`src/rtl/mem_arbiter.sv`:
```
// Two-port (fetch / data) to single request-ack memory bus arbiter with data priority and a fetch starvation guard.
// Optional bus timeout with error response: define MEM_ARB_TIMEOUT_EN.
module mem_arbiter #(
    parameter int unsigned STARVE_LIMIT   = 4,
    parameter int unsigned TIMEOUT_CYCLES = 255
) (
    input  logic        iClk,
    input  logic        nRst,
    input  logic        iIReq,
    input  logic [31:0] iIAddr,
    output logic        oIAck,
    output logic [31:0] oIRdata,
    output logic        oIErr,
    input  logic        iDReq,
    input  logic        iDWe,
    input  logic [31:0] iDAddr,
    input  logic [31:0] iDWdata,
    input  logic [3:0]  iDBe,
    output logic        oDAck,
    output logic [31:0] oDRdata,
    output logic        oDErr,
    output logic        oMReq,
    output logic        oMWe,
    output logic [31:0] oMAddr,
    output logic [31:0] oMWdata,
    output logic [3:0]  oMBe,
    input  logic        iMAck,
    input  logic [31:0] iMRdata
);

    typedef enum logic [1:0] {
        IDLE   = 2'd0,
        BUSY_I = 2'd1,
        BUSY_D = 2'd2
    } state_e;

    state_e      state_q;
    logic [3:0]  starve_q;
    logic        oIAck_q, oDAck_q, oMReq_q, oMWe_q;
    logic [31:0] oIRdata_q, oDRdata_q, oMAddr_q, oMWdata_q;
    logic [3:0]  oMBe_q;
    logic        i_elig_d, d_elig_d, grant_d_d, grant_i_d;

    // A port still showing its acknowledge has not yet had a chance to drop its request.
    always_comb begin
        i_elig_d  = iIReq && !oIAck_q;
        d_elig_d  = iDReq && !oDAck_q;
        grant_d_d = d_elig_d && (!i_elig_d || ({28'd0, starve_q} < STARVE_LIMIT));
        grant_i_d = !grant_d_d && i_elig_d;
    end

`ifdef MEM_ARB_TIMEOUT_EN
    logic [7:0] tmo_q;
    logic       oIErr_q, oDErr_q;
    logic       unused_ok;
    assign unused_ok = ^{iIAddr[1:0], iDAddr[1:0]};
`else
    logic unused_ok;
    assign unused_ok = ^{iIAddr[1:0], iDAddr[1:0], TIMEOUT_CYCLES};
`endif

    always_ff @(posedge iClk or negedge nRst) begin
        if (!nRst) begin
            state_q   <= IDLE;
            starve_q  <= '0;
            oIAck_q   <= 1'b0;
            oDAck_q   <= 1'b0;
            oIRdata_q <= '0;
            oDRdata_q <= '0;
            oMReq_q   <= 1'b0;
            oMWe_q    <= 1'b0;
            oMAddr_q  <= '0;
            oMWdata_q <= '0;
            oMBe_q    <= '0;
`ifdef MEM_ARB_TIMEOUT_EN
            tmo_q     <= '0;
            oIErr_q   <= 1'b0;
            oDErr_q   <= 1'b0;
`endif
        end else begin
            oIAck_q <= 1'b0;
            oDAck_q <= 1'b0;
`ifdef MEM_ARB_TIMEOUT_EN
            oIErr_q <= 1'b0;
            oDErr_q <= 1'b0;
`endif
            case (state_q)
                IDLE: begin
`ifdef MEM_ARB_TIMEOUT_EN
                    tmo_q <= '0;
`endif
                    if (grant_d_d) begin
                        oMReq_q   <= 1'b1;
                        oMWe_q    <= iDWe;
                        oMAddr_q  <= {iDAddr[31:2], 2'b00};
                        oMWdata_q <= iDWdata;
                        oMBe_q    <= iDBe;
                        state_q   <= BUSY_D;
                        if (!iIReq)
                            starve_q <= '0;
                        else if (starve_q != 4'hF)
                            starve_q <= starve_q + 4'd1;
                    end else if (grant_i_d) begin
                        oMReq_q  <= 1'b1;
                        oMWe_q   <= 1'b0;
                        oMAddr_q <= {iIAddr[31:2], 2'b00};
                        oMBe_q   <= 4'hF;
                        state_q  <= BUSY_I;
                        starve_q <= '0;
                    end
                end
                BUSY_I, BUSY_D: begin
                    if (iMAck) begin
                        oMReq_q <= 1'b0;
                        state_q <= IDLE;
                        if (state_q == BUSY_I) begin
                            oIRdata_q <= iMRdata;
                            oIAck_q   <= 1'b1;
                        end else begin
                            oDRdata_q <= oMWe_q ? '0 : iMRdata;
                            oDAck_q   <= 1'b1;
                        end
`ifdef MEM_ARB_TIMEOUT_EN
                    end else if (tmo_q == 8'(TIMEOUT_CYCLES - 1)) begin
                        oMReq_q <= 1'b0;
                        state_q <= IDLE;
                        if (state_q == BUSY_I) begin
                            oIRdata_q <= '0;
                            oIAck_q   <= 1'b1;
                            oIErr_q   <= 1'b1;
                        end else begin
                            oDRdata_q <= '0;
                            oDAck_q   <= 1'b1;
                            oDErr_q   <= 1'b1;
                        end
                    end else begin
                        tmo_q <= tmo_q + 8'd1;
`endif
                    end
                end
                default: state_q <= IDLE;
            endcase
        end
    end

    assign oIAck   = oIAck_q;
    assign oIRdata = oIRdata_q;
    assign oDAck   = oDAck_q;
    assign oDRdata = oDRdata_q;
    assign oMReq   = oMReq_q;
    assign oMWe    = oMWe_q;
    assign oMAddr  = oMAddr_q;
    assign oMWdata = oMWdata_q;
    assign oMBe    = oMBe_q;
`ifdef MEM_ARB_TIMEOUT_EN
    assign oIErr   = oIErr_q;
    assign oDErr   = oDErr_q;
`else
    assign oIErr   = 1'b0;
    assign oDErr   = 1'b0;
`endif

endmodule

```
`config.mk`:
```
export PLATFORM = ihp-sg13g2
export DESIGN_NAME = mem_arbiter
export DESIGN_NICKNAME = d
export VERILOG_FILES = /design/src/rtl/mem_arbiter.sv
export SDC_FILE = /design/constraint.sdc
export NUM_CORES = 1
export LEC_CHECK = 0
export BUFFER_PORTS_ARGS = -buffer_cell sg13g2_buf_2
export CORE_MARGIN = 25
export CORE_UTILIZATION = 52
export CTS_CLUSTER_SIZE = 8
export DETAILED_ROUTE_END_ITERATION = 12
export PLACE_DENSITY = 0.85
export SETUP_SLACK_MARGIN = 0.02
export SYNTH_ARGS = -nofsm -noshare
export SYNTH_HDL_FRONTEND = slang
export SYNTH_SLANG_ARGS = --single-unit
```
`constraint.sdc`:
```
create_clock -name iClk -period 1.47 [get_ports iClk]
set_input_delay 0.0735 -clock iClk [delete_from_list [all_inputs] [get_ports iClk]]
set_output_delay 0.0735 -clock iClk [all_outputs]
set_load 0.01 [all_outputs]
```
== After elaboration in Yosys (flattened, before gate mapping) ==
Index checks and enable logic that the tools add are counted.
Widths: inputs -> output; s select.
Storage, ports and cells
  flip-flop bits (word level): 142
  input port bits: 138
  output and inout port bits: 138
  word-level logic and storage cells: 65
Operators by class
  $add $sub $neg: 1
  $lt $le $gt $ge: 1
  equality and inequality tests: 6
  multiplexer cells: 25
  bitwise gates (word level): 1
  reductions and logical operators: 20
Operator list (number)
  $mux 32: 3
  $mux 4: 6
  $reduce_and 3->1: 4
  $mux 1: 11
  $mux 2: 3
  $reduce_and 2->1: 3
  $add 4x1->4 const B: 1
  $logic_and 1x1->1: 4
  $logic_not 1->1: 4
  $lt 4x3->1 const B: 1
  $ne 4x4->1 const B: 1
  $pmux 2 s2: 1
  $reduce_bool 2->1: 2
  $ne 3x2->1 const B: 1
  $ne 3x3->1 const B: 1
  $eq 2x1->1 const B: 1
  $eq 2x2->1 const B: 1
  $logic_not 2->1: 1
  $ne 2x2->1 const B: 1
  $pmux 1 s2: 1
  $reduce_or 2->1: 1
  $logic_or 1x1->1: 1
  $not 1->1: 1

== Depth between registers and ports, before layout ==
  depth after elaboration: 10
  mapped depth: 7

== Least setup slack after synthesis ==
OpenSTA, ideal clock, no wires.
  kind: reg2reg
  start: register oDAck_q (netlist: oDAck)
  end: register oMWdata_q[10] (netlist: oMWdata[10])
  arrival: 0.896 ns
  required time: 1.348 ns
  path slack: 0.452 ns
  cell stages (with the launch flop): 8
  path buffers: 3
  cells stage by stage: dfrbpq_1 nand2b_2 a21o_1 buf_4 nor2_2 buf_8 buf_8 mux2_1
On the way
  longest elaborated chain between the ends: 4
Ends and longest elaborated chain
  start, declared: line 39  | logic oIAck_q, oDAck_q, oMReq_q, oMWe_q;
  start signal, assigned: line 67  | oDAck_q <= 1'b0;
  start signal, assigned: line 82  | oDAck_q <= 1'b0;
  start signal, assigned: line 121  | oDAck_q <= 1'b1;
  $logic_not 1->1: line 47  | d_elig_d = iDReq && !oDAck_q;
  $logic_and 1x1->1: line 47
  $logic_and 1x1->1: line 48  | grant_d_d = d_elig_d && (!i_elig_d || ({28'd0, starve_q} < STARVE_LIMIT));
  $reduce_and 2->1 (no source line)
  end signal, assigned: line 96  | oMWdata_q <= iDWdata;
  end, declared: line 40  | logic [31:0] oIRdata_q, oDRdata_q, oMAddr_q, oMWdata_q;
Every way passes these cells.
A chain may end at the register's enable or synchronous reset.

== Worst setup path after layout ==
  start: register oIAck_q (netlist: oIAck)
  end: register oMAddr_q[8] (netlist: oMAddr[8])
On the way
  longest elaborated chain between the ends: 9
  elaborated cells on any way between the ends: 10
Ends and longest elaborated chain
  start, declared: line 39
  start signal, assigned: line 66  | oIAck_q <= 1'b0;
  start signal, assigned: line 81  | oIAck_q <= 1'b0;
  start signal, assigned: line 118  | oIAck_q <= 1'b1;
  $logic_not 1->1 *: line 46  | i_elig_d = iIReq && !oIAck_q;
  $logic_and 1x1->1 *: line 46
  $logic_not 1->1: line 48
  $logic_or 1x1->1: line 48
  $logic_and 1x1->1: line 48
  $logic_not 1->1: line 49  | grant_i_d = !grant_d_d && i_elig_d;
  $logic_and 1x1->1: line 49
  $reduce_bool 2->1 (no source line)
  $reduce_and 2->1 (no source line)
  end signal, assigned: line 95  | oMAddr_q <= {iDAddr[31:2], 2'b00};
  end signal, assigned: line 106  | oMAddr_q <= {iIAddr[31:2], 2'b00};
  end, declared: line 40
Every way passes the cells marked *; elsewhere a longest branch is shown, timed or not.

==> results_dict.tcl <==
set metrics [dict create \
    crit_arrival_ps 1660 \
    hold_class "input port to flip-flop" \
    ys_seq_area_share_pct 64.07 \
    clock_latency_ps 370 \
    slowest_stage "dlygate4sd3_1" \
    dp_hpwl_mm 22.71 \
    ant_nets 0 \
    p_sw_share_pct 26.34 \
    synth-seq-cells 140 \
    peakVddDrop_uv 8536 \
    core_area_um2 20010 \
    syn_area_um2 10710 \
    cp_max_fo 7 \
    synth_area_leaders "dfrbpq_1 (64%), mux2_1 (11%), nand2_1 (4.6%)" \
    yosys_warnings 1 \
    violations "max-fanout violations" \
    grt_pass1_wl_mm 52.63 \
    clkTransAtPathRegs_ps 30 \
    rsz0062_at_grt "no" \
    cts_tree "built" \
    synth_top_area_share_pct 64.07 \
    post-synth-top-area-cell "dfrbpq_1" \
    instances_no_fill 1014 \
    place_congestion 0.6154 \
    die_area_um2 37440 \
    die_h_um 193.5 \
    start_util_pct 53.52 \
    syn_to_final_growth_pct 60.45 \
    crit_type "flip-flop to flip-flop" \
    cp-start-kind "flip-flop" \
    internal_power_w 0.01348 \
    wire_per_inst_um 37.04 \
    reg2reg_from "oIAck$_DFF_PN0_" \
    grt_pass1_vias 6171 \
    multiInputGateArea_um2 3224 \
    pwr-share-comb_pct 28.5 \
    numCtsBuffers 49 \
    root_buffer "buf_8" \
    power.share.clock_pct 25.7 \
    slew_headroom_pct 86.67 \
    min_from "iDReq" \
    setup_tns_ps 0 \
    drt_wl_total_mm 37.56 \
    dr.first_iter.drc_count 654 \
    avgSynthCellArea_um2 20.67 \
    track_usage_pct 13.15 \
    p_sw_w 0.004821 \
    final_cell_mix "buf_2 (277), dfrbpq_1 (140), dlygate4sd3_1 (130), nand2_1 (68), mux2_1 (65)" \
    outcome "finished, violations left" \
    setup_viol_count_final 0 \
    seq_power_share_pct 45.8 \
    worst_pin_slew_ps 334.3 \
    whs_ps 40.53 \
    fillers 536 \
    drc 0 \
    period_needed_ps 1413 \
    cts.sink_count 140 \
    io_pins 276 \
    max_freq_mhz 707.7 \
    final_layout_size_suffix_gt1_share_pct 33.63 \
    fin_nets 1142 \
    ff_latch_area_um2 6858 \
    synth.distinct_cells 22 \
    nWellTaps 0 \
    antenna_found_initial 0 \
    clockBufferDepth 3 \
    drt-metal2-wl_mm 19.47 \
    num_vias 6256 \
    syn_inst 518 \
    grt_max_degree 17 \
    crit_start "oIAck$_DFF_PN0_" \
    dr_wl_metal4_mm 3.697 \
    htree_levels 5 \
    finClkSkew_ps 13.71 \
    period_share_pct 96.13 \
    power_w 0.01831 \
    grt-ovfl-total 0 \
    wl_metal3_mm 14.38 \
    num_antenna_cells 0 \
    die_x_um 193.5 \
    critPathMaxStageDelay_ps 390 \
    dp.cells 821 \
    drv_fanout 1 \
    critical_path_required_ps 1720 \
    avgViaCountPerCell 6.170 \
    maxSlewViolCount 0 \
    hold_violations 0 \
    crit_chain "nand2b_1 -> a21o_1 -> buf_2 -> buf_1 -> a22oi_1 -> dlygate4sd3_1" \
    cap_violations 0 \
    crit_path_end_kind "flip-flop" \
    layout_commonest_cell "buf_2" \
    power.density_nw_per_um2 1066 \
    portBuffers 267 \
    rows 37 \
    drt_pre_antenna_iters 5 \
    leakagePower_nw 391.9 \
]
-- critical path: cells and delay by family, from the launching register on --
kind | cells | cell delay [ps]
AO/OA/AOI/OAI | 2 | 280
AND/OR/NAND/NOR | 1 | 120
buffers and inverters | 3 | 680
flip-flops | 1 | 210
-- cell type report --
type / instances / area share, %
clock buffer: 49 / 8.756
clock inverter: 12 / 0.3802
inverter: 45 / 1.426
multi-input combinational: 293 / 18.77
sequential: 140 / 39.92
tie: 4 / 0.1690
timing repair buffer: 471 / 30.58
-- flip-flops by register name (all words and copies together) (netlist names) --
register / flops
oMWdata: 32
oMReq: 1
oMAddr: 30
state_q: 2
oMBe: 4
oIAck: 1
oIRdata: 32
starve_q: 4
oMWe: 1
oDAck: 1
oDRdata: 32
-- cells in the mapped netlist --
master and count:
buf_8 4, nand2b_2 1, tielo 1, and2_1 2, o21ai_1 36, nor2_2 1
nand3b_1 3, nor2_1 2, buf_2 9, inv_1 45, nand2b_1 34, dfrbpq_1 140
buf_4 2, a21o_1 3, or2_1 2, mux2_1 65, nand3_1 4, a22oi_1 37
nor2b_1 1, a21oi_1 34, buf_1 24, nand2_1 68
-- per-layer routing --
layer	vias up	track usage, %	share of wire [%]
Metal1	2829	-	-
Metal2	3018	34.86	52
Metal3	405	17.33	38
Metal4	4	2.755	9.8
Metal5	-	0	0.043
-- final timing paths --
path	end	slack (ps)	cells after the start
worst max register to register	oMAddr[8]$_DFFE_PN0P_	60	6
worst min register to register	oDRdata[24]$_DFFE_PN0P_	280	2
min in group asynchronous	oMAddr[7]$_DFFE_PN0P_	110	2
worst max-delay path	oMAddr[8]$_DFFE_PN0P_	60	6
worst min-delay path	starve_q[0]$_DFFE_PN0P_	40	5
max in group asynchronous	oMAddr[18]$_DFFE_PN0P_	810	4
-- power by group through the flow --
stage / clock, W / sequential (W) / combinational (W)
5_1_grt: 0.00492 / 0.00850 / 0.00558
3_3_place_gp: 0 / 0.00821 / 0.00446
4_1_cts: 0.00465 / 0.00827 / 0.00496
3_5_place_dp: 0 / 0.00828 / 0.00460
2_1_floorplan: 0 / 0.00850 / 0.00207
6_report: 0.00471 / 0.00838 / 0.00521
-- cell families after synthesis --
logic type / count (synthesis) / share of synthesized area (%)
flops: 140 / 64.07
simple gates: 118 / 8.983
compound gates: 110 / 10.04
buf+inv: 84 / 5.830
mux: 65 / 11.02
other cells: 1 / 0.06779
-- timing repair --
| action | in CTS | in global routing |
|---|---|---|
| hold buffers | 130 | 0 |
| hold endpoints to repair | 134 | 0 |
| gates resized for setup | 0 | 9 |
| endpoints found under the setup margin | 0 | 12 |
| setup buffers | 0 | 2 |
-- stage by stage --
step | setup WS (ps) | utilization (%) | cell area, um^2
6_report | 56.90 | 85.87 | 17180
5_1_grt | 15.73 | 85.87 | 17180
4_1_cts | 57.20 | 85.62 | 17130
3_5_place_dp | 202.8 | 67.16 | 13440
3_3_place_gp | 267.6 | 67.16 | 13440
2_1_floorplan | 452.1 | - | 10730
Note: power is estimated with default switching activity, not from simulation.
